<file path="config.mk">
export PLATFORM = ihp-sg13g2
export DESIGN_NAME = sprite_move_scheduler
export DESIGN_NICKNAME = d
export VERILOG_FILES = /design/src/rtl/vga_game_pkg.sv /design/src/rtl/move_fifo.sv /design/src/rtl/sprite_move_scheduler.sv
export SDC_FILE = /design/constraint.sdc
export NUM_CORES = 1
export LEC_CHECK = 0
export ABC_AREA = 1
export BUFFER_PORTS_ARGS = -buffer_cell sg13g2_buf_2
export CORE_UTILIZATION = 49
export DETAILED_ROUTE_END_ITERATION = 12
export GPL_ROUTABILITY_DRIVEN = 0
export GPL_TIMING_DRIVEN = 0
export MAX_ROUTING_LAYER = Metal4
export PLACE_DENSITY_LB_ADDON = 0.1
export SYNTH_ARGS = -nofsm -noshare
export SYNTH_HDL_FRONTEND = slang
export SYNTH_SLANG_ARGS = --single-unit
export TNS_END_PERCENT = 5
</file>
<file path="constraint.sdc">
create_clock -name iVGA_CLK -period 3.5 [get_ports iVGA_CLK]
set_input_delay 0.525 -clock iVGA_CLK [delete_from_list [all_inputs] [get_ports iVGA_CLK]]
set_output_delay 0.525 -clock iVGA_CLK [all_outputs]
set_load 0.03 [all_outputs]
</file>
<file path="src/rtl/vga_game_pkg.sv">
// Shared VGA game definitions: arrow scan codes, move encoding, FSM states and
// square placement defaults used by the scheduler and the square-select logic.
package vga_game_pkg;

  localparam logic [7:0] KEY_UP    = 8'h75;
  localparam logic [7:0] KEY_DOWN  = 8'h72;
  localparam logic [7:0] KEY_LEFT  = 8'h6b;
  localparam logic [7:0] KEY_RIGHT = 8'h74;

  localparam int unsigned COORD_W    = 10;
  localparam int unsigned DEF_STEP   = 5;
  localparam int unsigned DEF_X_INIT = 220;
  localparam int unsigned DEF_Y_INIT = 300;
  localparam int unsigned DEF_X_MAX  = 427;
  localparam int unsigned DEF_Y_MAX  = 600;

  typedef enum logic [1:0] {
    DIR_UP    = 2'd0,
    DIR_DOWN  = 2'd1,
    DIR_LEFT  = 2'd2,
    DIR_RIGHT = 2'd3
  } dir_e;

  typedef enum logic {
    ST_IDLE  = 1'b0,
    ST_APPLY = 1'b1
  } state_e;

  typedef struct packed {
    logic [COORD_W-1:0] x;
    logic [COORD_W-1:0] y;
  } coord_t;

  function automatic logic is_arrow(input logic [7:0] code);
    return code inside {KEY_UP, KEY_DOWN, KEY_LEFT, KEY_RIGHT};
  endfunction

  function automatic dir_e encode_dir(input logic [7:0] code);
    case (code)
      KEY_DOWN:  return DIR_DOWN;
      KEY_LEFT:  return DIR_LEFT;
      KEY_RIGHT: return DIR_RIGHT;
      default:   return DIR_UP;
    endcase
  endfunction

  // Saturating step towards zero.
  function automatic logic [COORD_W-1:0] clamp_dec(input logic [COORD_W-1:0] v,
                                                    input logic [COORD_W-1:0] step);
    return (v >= step) ? v - step : '0;
  endfunction

  // Step towards max with an extra carry bit so the sum cannot wrap.
  function automatic logic [COORD_W-1:0] clamp_inc(input logic [COORD_W-1:0] v,
                                                    input logic [COORD_W-1:0] step,
                                                    input logic [COORD_W-1:0] max);
    logic [COORD_W:0] sum;
    sum = {1'b0, v} + {1'b0, step};
    return (sum <= {1'b0, max}) ? sum[COORD_W-1:0] : max;
  endfunction

endpackage

</file>
<file path="src/rtl/move_fifo.sv">
// Small circular FIFO of queued moves; push while full is dropped unless a
// pop in the same cycle frees a slot.
module move_fifo #(
  parameter  int unsigned DEPTH = 4,
  parameter  int unsigned WIDTH = 2,
  localparam int unsigned AW    = $clog2(DEPTH),
  localparam int unsigned LW    = AW + 1
) (
  input  logic             iVGA_CLK,
  input  logic             iRST_n,
  input  logic             push,
  input  logic [WIDTH-1:0] wdata,
  input  logic             pop,
  output logic [WIDTH-1:0] rdata_c,
  output logic             full_c,
  output logic             empty_c,
  output logic [LW-1:0]    level,
  output logic             drop_c
);

  logic [WIDTH-1:0] mem [DEPTH];
  logic [AW-1:0]    wr_ptr;
  logic [AW-1:0]    rd_ptr;
  logic             do_push;
  logic             do_pop;

  assign full_c  = (level == LW'(DEPTH));
  assign empty_c = (level == '0);
  assign do_pop  = pop && !empty_c;
  assign do_push = push && (!full_c || do_pop);
  assign drop_c  = push && full_c && !do_pop;
  assign rdata_c = mem[rd_ptr];

  // Pointers wrap naturally because DEPTH is a power of two.
  always_ff @(posedge iVGA_CLK or negedge iRST_n) begin
    if (!iRST_n) begin
      wr_ptr <= '0;
      rd_ptr <= '0;
      level  <= '0;
    end else begin
      if (do_push) wr_ptr <= wr_ptr + AW'(1);
      if (do_pop)  rd_ptr <= rd_ptr + AW'(1);
      case ({do_push, do_pop})
        2'b10:   level <= level + LW'(1);
        2'b01:   level <= level - LW'(1);
        default: level <= level;
      endcase
    end
  end

  always_ff @(posedge iVGA_CLK) begin
    if (do_push) mem[wr_ptr] <= wdata;
  end

endmodule

</file>
<file path="src/rtl/sprite_move_scheduler.sv">
// Turns PS/2 arrow-key events into square moves, applied only at frame start
// and clamped to the playfield.
module sprite_move_scheduler
  import vga_game_pkg::*;
#(
  parameter  int unsigned STEP            = DEF_STEP,
  parameter  int unsigned X_INIT          = DEF_X_INIT,
  parameter  int unsigned Y_INIT          = DEF_Y_INIT,
  parameter  int unsigned X_MAX           = DEF_X_MAX,
  parameter  int unsigned Y_MAX           = DEF_Y_MAX,
  parameter  int unsigned DEPTH           = 4,
  parameter  int unsigned MOVES_PER_FRAME = 1,
  localparam int unsigned LW              = $clog2(DEPTH) + 1
) (
  input  logic               iVGA_CLK,
  input  logic               iRST_n,
  input  logic [7:0]         ps2_out,
  input  logic               ps2_key_pressed,
  input  logic               iVS,
  output logic [COORD_W-1:0] oX,
  output logic [COORD_W-1:0] oY,
  output logic               oBusy,
  output logic               oDrop,
  output logic [LW-1:0]      oLevel
);

  localparam int unsigned CNT_W = $clog2(MOVES_PER_FRAME + 1);

  logic             key_s1, key_s2, key_s3;
  logic             vs_d1, vs_d2;
  logic             key_push;
  logic             frame_start;
  logic             fifo_pop;
  logic [1:0]       head_dir;
  logic             fifo_full_c, fifo_empty_c, fifo_drop_c;
  state_e           state, state_next;
  logic [CNT_W-1:0] cnt, cnt_next;
  coord_t           pos, pos_next;

  function automatic coord_t apply_move(input coord_t p, input dir_e d);
    coord_t r;
    r = p;
    case (d)
      DIR_UP:    r.x = clamp_dec(p.x, COORD_W'(STEP));
      DIR_DOWN:  r.x = clamp_inc(p.x, COORD_W'(STEP), COORD_W'(X_MAX));
      DIR_LEFT:  r.y = clamp_dec(p.y, COORD_W'(STEP));
      DIR_RIGHT: r.y = clamp_inc(p.y, COORD_W'(STEP), COORD_W'(Y_MAX));
    endcase
    return r;
  endfunction

  // Key strobe synchroniser with edge history; VS history resets high so
  // leaving reset never looks like a frame start.
  always_ff @(posedge iVGA_CLK or negedge iRST_n) begin
    if (!iRST_n) begin
      key_s1 <= 1'b0;
      key_s2 <= 1'b0;
      key_s3 <= 1'b0;
      vs_d1  <= 1'b1;
      vs_d2  <= 1'b1;
    end else begin
      key_s1 <= ps2_key_pressed;
      key_s2 <= key_s1;
      key_s3 <= key_s2;
      vs_d1  <= iVS;
      vs_d2  <= vs_d1;
    end
  end

  assign key_push    = key_s2 && !key_s3 && is_arrow(ps2_out);
  assign frame_start = vs_d2 && !vs_d1;

  move_fifo #(.DEPTH(DEPTH), .WIDTH(2)) u_fifo (
    .iVGA_CLK (iVGA_CLK),
    .iRST_n   (iRST_n),
    .push     (key_push),
    .wdata    (2'(encode_dir(ps2_out))),
    .pop      (fifo_pop),
    .rdata_c  (head_dir),
    .full_c   (fifo_full_c),
    .empty_c  (fifo_empty_c),
    .level    (oLevel),
    .drop_c   (fifo_drop_c)
  );

  always_ff @(posedge iVGA_CLK or negedge iRST_n) begin
    if (!iRST_n) begin
      state <= ST_IDLE;
      cnt   <= '0;
      pos   <= '{x: COORD_W'(X_INIT), y: COORD_W'(Y_INIT)};
      oDrop <= 1'b0;
    end else begin
      state <= state_next;
      cnt   <= cnt_next;
      pos   <= pos_next;
      oDrop <= fifo_drop_c;
    end
  end

  // Next state: one pop and coordinate update per APPLY cycle.
  always_comb begin
    state_next = state;
    cnt_next   = cnt;
    pos_next   = pos;
    fifo_pop   = 1'b0;
    case (state)
      ST_IDLE: begin
        cnt_next = '0;
        if (frame_start && !fifo_empty_c) state_next = ST_APPLY;
      end
      ST_APPLY: begin
        fifo_pop = 1'b1;
        cnt_next = cnt + CNT_W'(1);
        pos_next = apply_move(pos, dir_e'(head_dir));
        if (cnt_next == CNT_W'(MOVES_PER_FRAME) ||
            (oLevel == LW'(1) && !key_push))
          state_next = ST_IDLE;
      end
      default: state_next = ST_IDLE;
    endcase
  end

  assign oX    = pos.x;
  assign oY    = pos.y;
  assign oBusy = (state == ST_APPLY);

endmodule

</file>
==> flow_summary.toml, run 1 <==
[outcome]
status = "finished clean"

[layout]
nets = 442
area_delta_synth_final_pct = 12.5
postLayoutCoreUtil = 0.581
final_area_sq_um = 5400
nFillCells = 544
final_layout_size_suffix_gt1_frac = 0.141
layout_common_cells = "89 x nand2_1, 52 x inv_1, 43 x dfrbpq_1"
antenna_cells = 0
final_common_cell = "nand2_1"
fin_cells = 433

[route]
viasPerCell = 5.71
wire_per_inst_microns = 19.8
wl_metal4_microns = 210
vias = 2473
ant_nets = 0
routed_wl_microns = 8560
drtIter0Drc = 157
dr_wl_metal3_microns = 3740
firstDrtPassIters = 4
wl_metal2_microns = 4600
remaining_drc_errors = 0

[logic_synthesis]
synth_top_area_cell = "dfrbpq_1"
syn_area_sq_um = 4800
synth-seq-area-share = 0.439
ys_types = 25
yosysWarningCount = 1
ys_ff_latch = 43
synth-main-ff-cell = "dfrbpq_1"
syn_inst = 367
synth.avg_cell_area_sq_um = 13.1
ys_top_cells_by_area = "dfrbpq_1 44%, nand2_1 13%, a21oi_1 6.8%"
netlist.area_leader.share = 0.439

[floorplan]
chipWidth_microns = 134
start_util = 0.516
die_h_microns = 134
core-area_sq_um = 9300
die-area_sq_um = 18000
row_count = 25
io_pins = 37
num_tap_cells = 0

[pwr]
switching_power_mw = 0.407
ir_worst_vdd_v = 0.00210
swShare = 0.288
seqPwrFrac = 0.573
total_power_mw = 1.41
p_leak_nw = 259
pwr_density_cell_nw_per_um2 = 262
pwr-share-comb = 0.280
pwr-share-clk = 0.148
internal-power_mw = 1.01

[sta]
fin_crit_sh = 0.472
fmax_ghz = 0.605
setup_viol = 0
finClkSkew_ps = 6.01
fin_hold_ws_ps = 210
hold_viol = 0
fin_ws_ps = 1850
maxSlewHeadroom = 0.901
worst_pin_slew_ps = 248
period_needed_ps = 1650
finalMaxSlewViolations = 0
grt_setup_unrepaired = "no"
drv_fanout = 0
tns_ps = 0

[global_route]
grt_pass1_vias = 2461
grt_pass1_wl_microns = 14300
grt_util_all_layers = 0.0978
antenna_found_initial = 0
grt_overflow_total = 0
grt_start_max_net_pins = 9

[hold_path]
hold_class = "reg -> reg"
hp-start = "key_s1$_DFF_PN0_"
worstHoldPathCells = 0
hold_path_end = "key_s2$_DFF_PN0_"

[setup_path]
cp-start-kind = "input port"
r2r_end = "oX[7]$_DFFE_PN1P_"
worstPathRequired_ps = 3590
crit_family = "simple AND/OR/NAND/NOR gates"
crit_type = "in -> reg"
rrSetupSlack_ps = 1950
worstSetupStartpoint = "ps2_out[7]"
cpMostUsedCell = "nand3_1"
critical_path_buf_inv_count = 2
reg2reg_depth = 11
slowest_delay_ps = 220
critical_path_peak_fanout = 7
end_kind = "flop"
path_cells = "buf_2 > inv_2 > nand3_1 > nor2b_2 > nand3_1 > nand3_1 > nand2_2 > nor2_2 > nand3_1 > o21ai_1"
r2r_start = "oX[1]$_DFFE_PN0P_"
crit_slowest_cell = "nand3_1"
worstPathArrival_ps = 1740

[placement]
dp_cells = 419
placedInstanceArea_sq_um = 5240
io_buffer_count = 36
dp_slack_ps = 1620
hpwl_microns = 6670

[cts]
cts-resized-gates = 0
post-cts-setup-buffers = 0
h-tree-depth = 3
cts.path.max_buffers = 2
ctsHoldBuffers = 0
cts_sinks = 43
tritoncts = "built"
cts_made_buffers = 9
clk-insertion-delay-late_ps = 230
clkSlewWorstSetupHoldPaths_ps = 40
cts-root-buf = "buf_4"

[run]
cap_violations = 0
[kinds of logic (layout without fill, tap and decap cells)]
logic type                Yosys count  in the layout  synth area share
xor gates and xnor gates           15             15            0.0454
buffers and inverters              55            114            0.0661
AOI/OAI and AO/OA                  61             61             0.118
other                               1              8           0.00151
DFF                                43             43             0.439
and+or+nand+nor                   192            192             0.331
[power by group through the flow]
stage / Clock, mW / Sequential, mW / Combinational [mW]
2_1_floorplan: 0 / 0.840 / 0.259
3_3_place_gp: 0 / 0.817 / 0.384
3_5_place_dp: 0 / 0.819 / 0.393
4_1_cts: 0.218 / 0.810 / 0.396
5_1_grt: 0.238 / 0.818 / 0.441
6_report: 0.209 / 0.810 / 0.395
[synthesized netlist by cell type, types with 8 or more instances]
| cell | count |
|---|---|
| xnor2_1 | 15 |
| inv_1 | 47 |
| nand2b_1 | 11 |
| dfrbpq_1 | 43 |
| nand4_1 | 8 |
| nor2_1 | 30 |
| nand2_1 | 89 |
| nand3_1 | 31 |
| o21ai_1 | 21 |
| a21oi_1 | 36 |
[worst reg2reg max path, delay by kind of cell (launching register included)]
| family | cells | stage delay, ps |
|---|---|---|
| AO/OA/AOI/OAI | 3 | 200 |
| flip-flops | 1 | 220 |
| AND/OR/NAND/NOR | 8 | 1000 |
[worst max path at each step]
stage | to | cells past startpoint
after floorplan | u_fifo.mem[1][0]$_DFFE_PP_ | 9
after global placement | u_fifo.mem[1][1]$_DFFE_PP_ | 10
after global routing | u_fifo.mem[1][0]$_DFFE_PP_ | 10
final | u_fifo.mem[1][1]$_DFFE_PP_ | 10
after CTS | u_fifo.mem[1][1]$_DFFE_PP_ | 10
after detailed placement | u_fifo.mem[1][1]$_DFFE_PP_ | 10
[metal layers]
layer | vias up | track usage | share of wire
Metal1 | 1344 | - | -
Metal5 | - | - | 0
Metal2 | 1083 | 0.181 | 0.54
Metal3 | 46 | 0.109 | 0.44
Metal4 | 0 | 0 | 0.025
[flip-flops by register name (all words and copies together) (netlist names)]
register       cells
cnt                1
key_s1             1
key_s2             1
key_s3             1
oBusy              1
oDrop              1
oX                10
oY                10
u_fifo.level       3
u_fifo.mem         8
u_fifo.rd_ptr      2
u_fifo.wr_ptr      2
vs_d1              1
vs_d2              1
[area by class of cell]
type	instances	area, sq um	share of cell area
inverter	49	270	0.0501
clock inverter	5	27.2	0.00504
tie	8	58.1	0.0107
timing repair buffer	45	392	0.0726
sequential	43	2110	0.390
multi-input combinational	268	2370	0.439
clock buffer	9	131	0.0242
buffer	6	47.2	0.00873
Note: power is estimated with default switching activity, not from simulation.
==> run 2: changes to the inputs <==
--- a/config.mk
+++ b/config.mk
@@ -5,7 +5,7 @@
 export SDC_FILE = /design/constraint.sdc
 export NUM_CORES = 1
 export LEC_CHECK = 0
-export ABC_AREA = 1
+export ABC_AREA = 0
 export BUFFER_PORTS_ARGS = -buffer_cell sg13g2_buf_2
 export CORE_UTILIZATION = 49
 export DETAILED_ROUTE_END_ITERATION = 12
==> constraint.sdc (replaced) <==
create_clock -name iVGA_CLK -period 1.57 [get_ports iVGA_CLK]
set_input_delay 0.2355 -clock iVGA_CLK [delete_from_list [all_inputs] [get_ports iVGA_CLK]]
set_output_delay 0.2355 -clock iVGA_CLK [all_outputs]
set_load 0.03 [all_outputs]
==> flow_summary.toml, run 2 <==
[pwr]
internal-power_mw = 1.92
pwr_density_cell_nw_per_um2 = 432
swShare = 0.212
seqPwrFrac = 0.662
pwr-share-clk = 0.197
pwr-share-comb = 0.141
ir_worst_vdd_v = 0.00449
p_leak_nw = 278
switching_power_mw = 0.518

[setup_path]
worstSetupStartpoint = "u_fifo.rd_ptr[0]$_DFFE_PN0P_"
worstPathRequired_ps = 1680
path_cells = "buf_1 > mux4_1 > nand2b_1 > buf_2 > buf_1 > nor3_1 > o21ai_1 > mux2_1"
critical_path_peak_fanout = 8
worstPathArrival_ps = 1590
cpMostUsedCell = "buf_1"
end_kind = "flop"
slowest_delay_ps = 290
crit_slowest_cell = "mux4_1"
reg2reg_depth = 8
rrSetupSlack_ps = 100
cp-start-kind = "flop"
crit_type = "reg -> reg"
critPathCapture = "oX[6]$_DFFE_PN1P_"
r2r_start = "u_fifo.rd_ptr[0]$_DFFE_PN0P_"
r2r_end = "oX[6]$_DFFE_PN1P_"

[logic_synthesis]
synth_comb_area_leader = "simple AND/OR/NAND/NOR gates"
synth-main-ff-cell = "dfrbpq_1"
synthSimpleGateAreaFrac = 0.250
ys_types = 34
ys_top_cells_by_area = "dfrbpq_1 43%, o21ai_1 7.6%, a21oi_1 5.2%"
synth_commonest_cells = "43 x dfrbpq_1, 41 x o21ai_1, 31 x nand2_1"
synth.avg_cell_area_sq_um = 15.1
syn_inst = 325
synth_top_area_cell = "dfrbpq_1"
synth.area.mux_share = 0.0564
syn_area_sq_um = 4890
synth-seq-area-share = 0.431
netlist.area_leader.share = 0.431
ys_ff_latch = 43
yosysMostFrequentCell = "dfrbpq_1"
yosysWarningCount = 1
synth_compound_area_frac = 0.194
synth_xor_area_frac = 0.0237

[sta]
fin_hold_ws_ps = 95.1
maxSlewHeadroom = 0.874
drv_fanout = 0
worst_pin_slew_ps = 317
fin_crit_sh = 0.939
finalMaxSlewViolations = 0
setup_viol = 0
period_needed_ps = 1470
finClkSkew_ps = 6.77
fmax_ghz = 0.678
hold_viol = 0

[cts]
cts_made_buffers = 9
tritoncts = "built"
cts.path.max_buffers = 2
cts-root-buf = "buf_4"
h-tree-depth = 3
cts_sinks = 43
clkSlewWorstSetupHoldPaths_ps = 40
clk-insertion-delay-late_ps = 230

[global_route]
grt_start_max_net_pins = 9
antenna_found_initial = 0
grt_pass1_wl_microns = 15900
grt_util_all_layers = 0.106
grt_pass1_vias = 2635
grt_overflow_total = 0

[layout]
nets = 416
final_common_cell = "dfrbpq_1"
antenna_cells = 0
final_layout_size_suffix_gt1_frac = 0.150
area_delta_synth_final_pct = 15.4
layout_common_cells = "42 x dfrbpq_1, 41 x o21ai_1, 39 x buf_2"
fin_cells = 407

[floorplan]
start_util = 0.501
num_tap_cells = 0
die_h_microns = 135
row_count = 26
chipWidth_microns = 135
core-area_sq_um = 9770
die-area_sq_um = 18200
io_pins = 37

[route]
top_layer_used = "Metal4"
vias = 2581
ant_nets = 0
routed_wl_microns = 9570
drtIter0Drc = 215
dr_wl_metal3_microns = 4330
wl_metal4_microns = 375
wire_per_inst_microns = 23.5
viasPerCell = 6.34
wl_metal2_microns = 4860
firstDrtPassIters = 4
remaining_drc_errors = 0

[hold_path]
hold_class = "in -> reg"
hp-start = "ps2_key_pressed"

[placement]
io_buffer_count = 36
hpwl_microns = 7200
dp_cells = 385

[outcome]
status = "finished clean"

[run]
cap_violations = 0
## run 2: area by class of cell
cell class	count	area [sq um]
tie	8	58.1
inverter	21	114
buffer	10	99.8
multi-input combinational	250	2570
clock inverter	5	27.2
fill	567	4120
sequential	43	2110
clock buffer	9	131
timing repair buffer	61	533
## run 2: logic make-up after synthesis
family | Yosys count
DFF | 43
muxes | 13
AOI/OAI and AO/OA | 95
xor gates and xnor gates | 8
buffers and inverters | 31
other | 1
and+or+nand+nor | 134
## run 2: stage by stage
| step | setup TNS (ps) | util | cell area [sq um] | setup WS (ps) | total power, mW |
|---|---|---|---|---|---|
| floorplan | 0 | - | 4940 | 311 | 1.86 |
| global placement | 0 | 0.540 | 5270 | 104 | 1.96 |
| detailed placement | -476 | 0.552 | 5390 | -165 | 1.97 |
| CTS | 0 | 0.570 | 5570 | 12.7 | 2.45 |
| global route | -26.3 | 0.578 | 5640 | -22.0 | 2.55 |
| finish | 0 | 0.578 | 5640 | 95.3 | 2.44 |
## run 2: routing by layer
metal | track usage | vias to the layer above
Metal4 | 0.000782 | 0
Metal2 | 0.193 | 1173
Metal1 | - | 1342
Metal5 | - | -
Metal3 | 0.119 | 66
## run 2: worst min-delay path by stage
stage                        to  slack [ps]  depth (start not counted)
6_report       key_s1$_DFF_PN0_         100                          1
5_1_grt        key_s1$_DFF_PN0_          70                          1
3_5_place_dp   key_s2$_DFF_PN0_         190                          0
2_1_floorplan  key_s2$_DFF_PN0_         180                          0
3_3_place_gp   key_s2$_DFF_PN0_         190                          0
4_1_cts        key_s1$_DFF_PN0_          80                          1
## run 2: repair_timing
item                                    4_1_cts  5_1_grt
endpoints found under the setup margin        6       10
endpoints found under the hold margin         0        0
setup buffers                                 2        6
hold buffers                                  0        0
cloned                                        0        0
gates resized for setup                       3        6
pin swaps                                     0        3
## run 2: power groups by stage
stage          Clock, mW  Combinational (mW)  Sequential, mW
6_report           0.481               0.344            1.61
4_1_cts            0.498               0.340            1.62
3_5_place_dp           0               0.338            1.63
3_3_place_gp           0               0.325            1.63
2_1_floorplan          0               0.220            1.64
5_1_grt            0.545               0.382            1.62
## run 2: critical path, delay by kind of cell (launching register included)
family / cells / cell delay, ps
multiplexers: 2 / 410
flip-flops: 1 / 210
buffers and inverters: 3 / 360
AND/OR/NAND/NOR: 2 / 300
AO/OA/AOI/OAI: 1 / 80
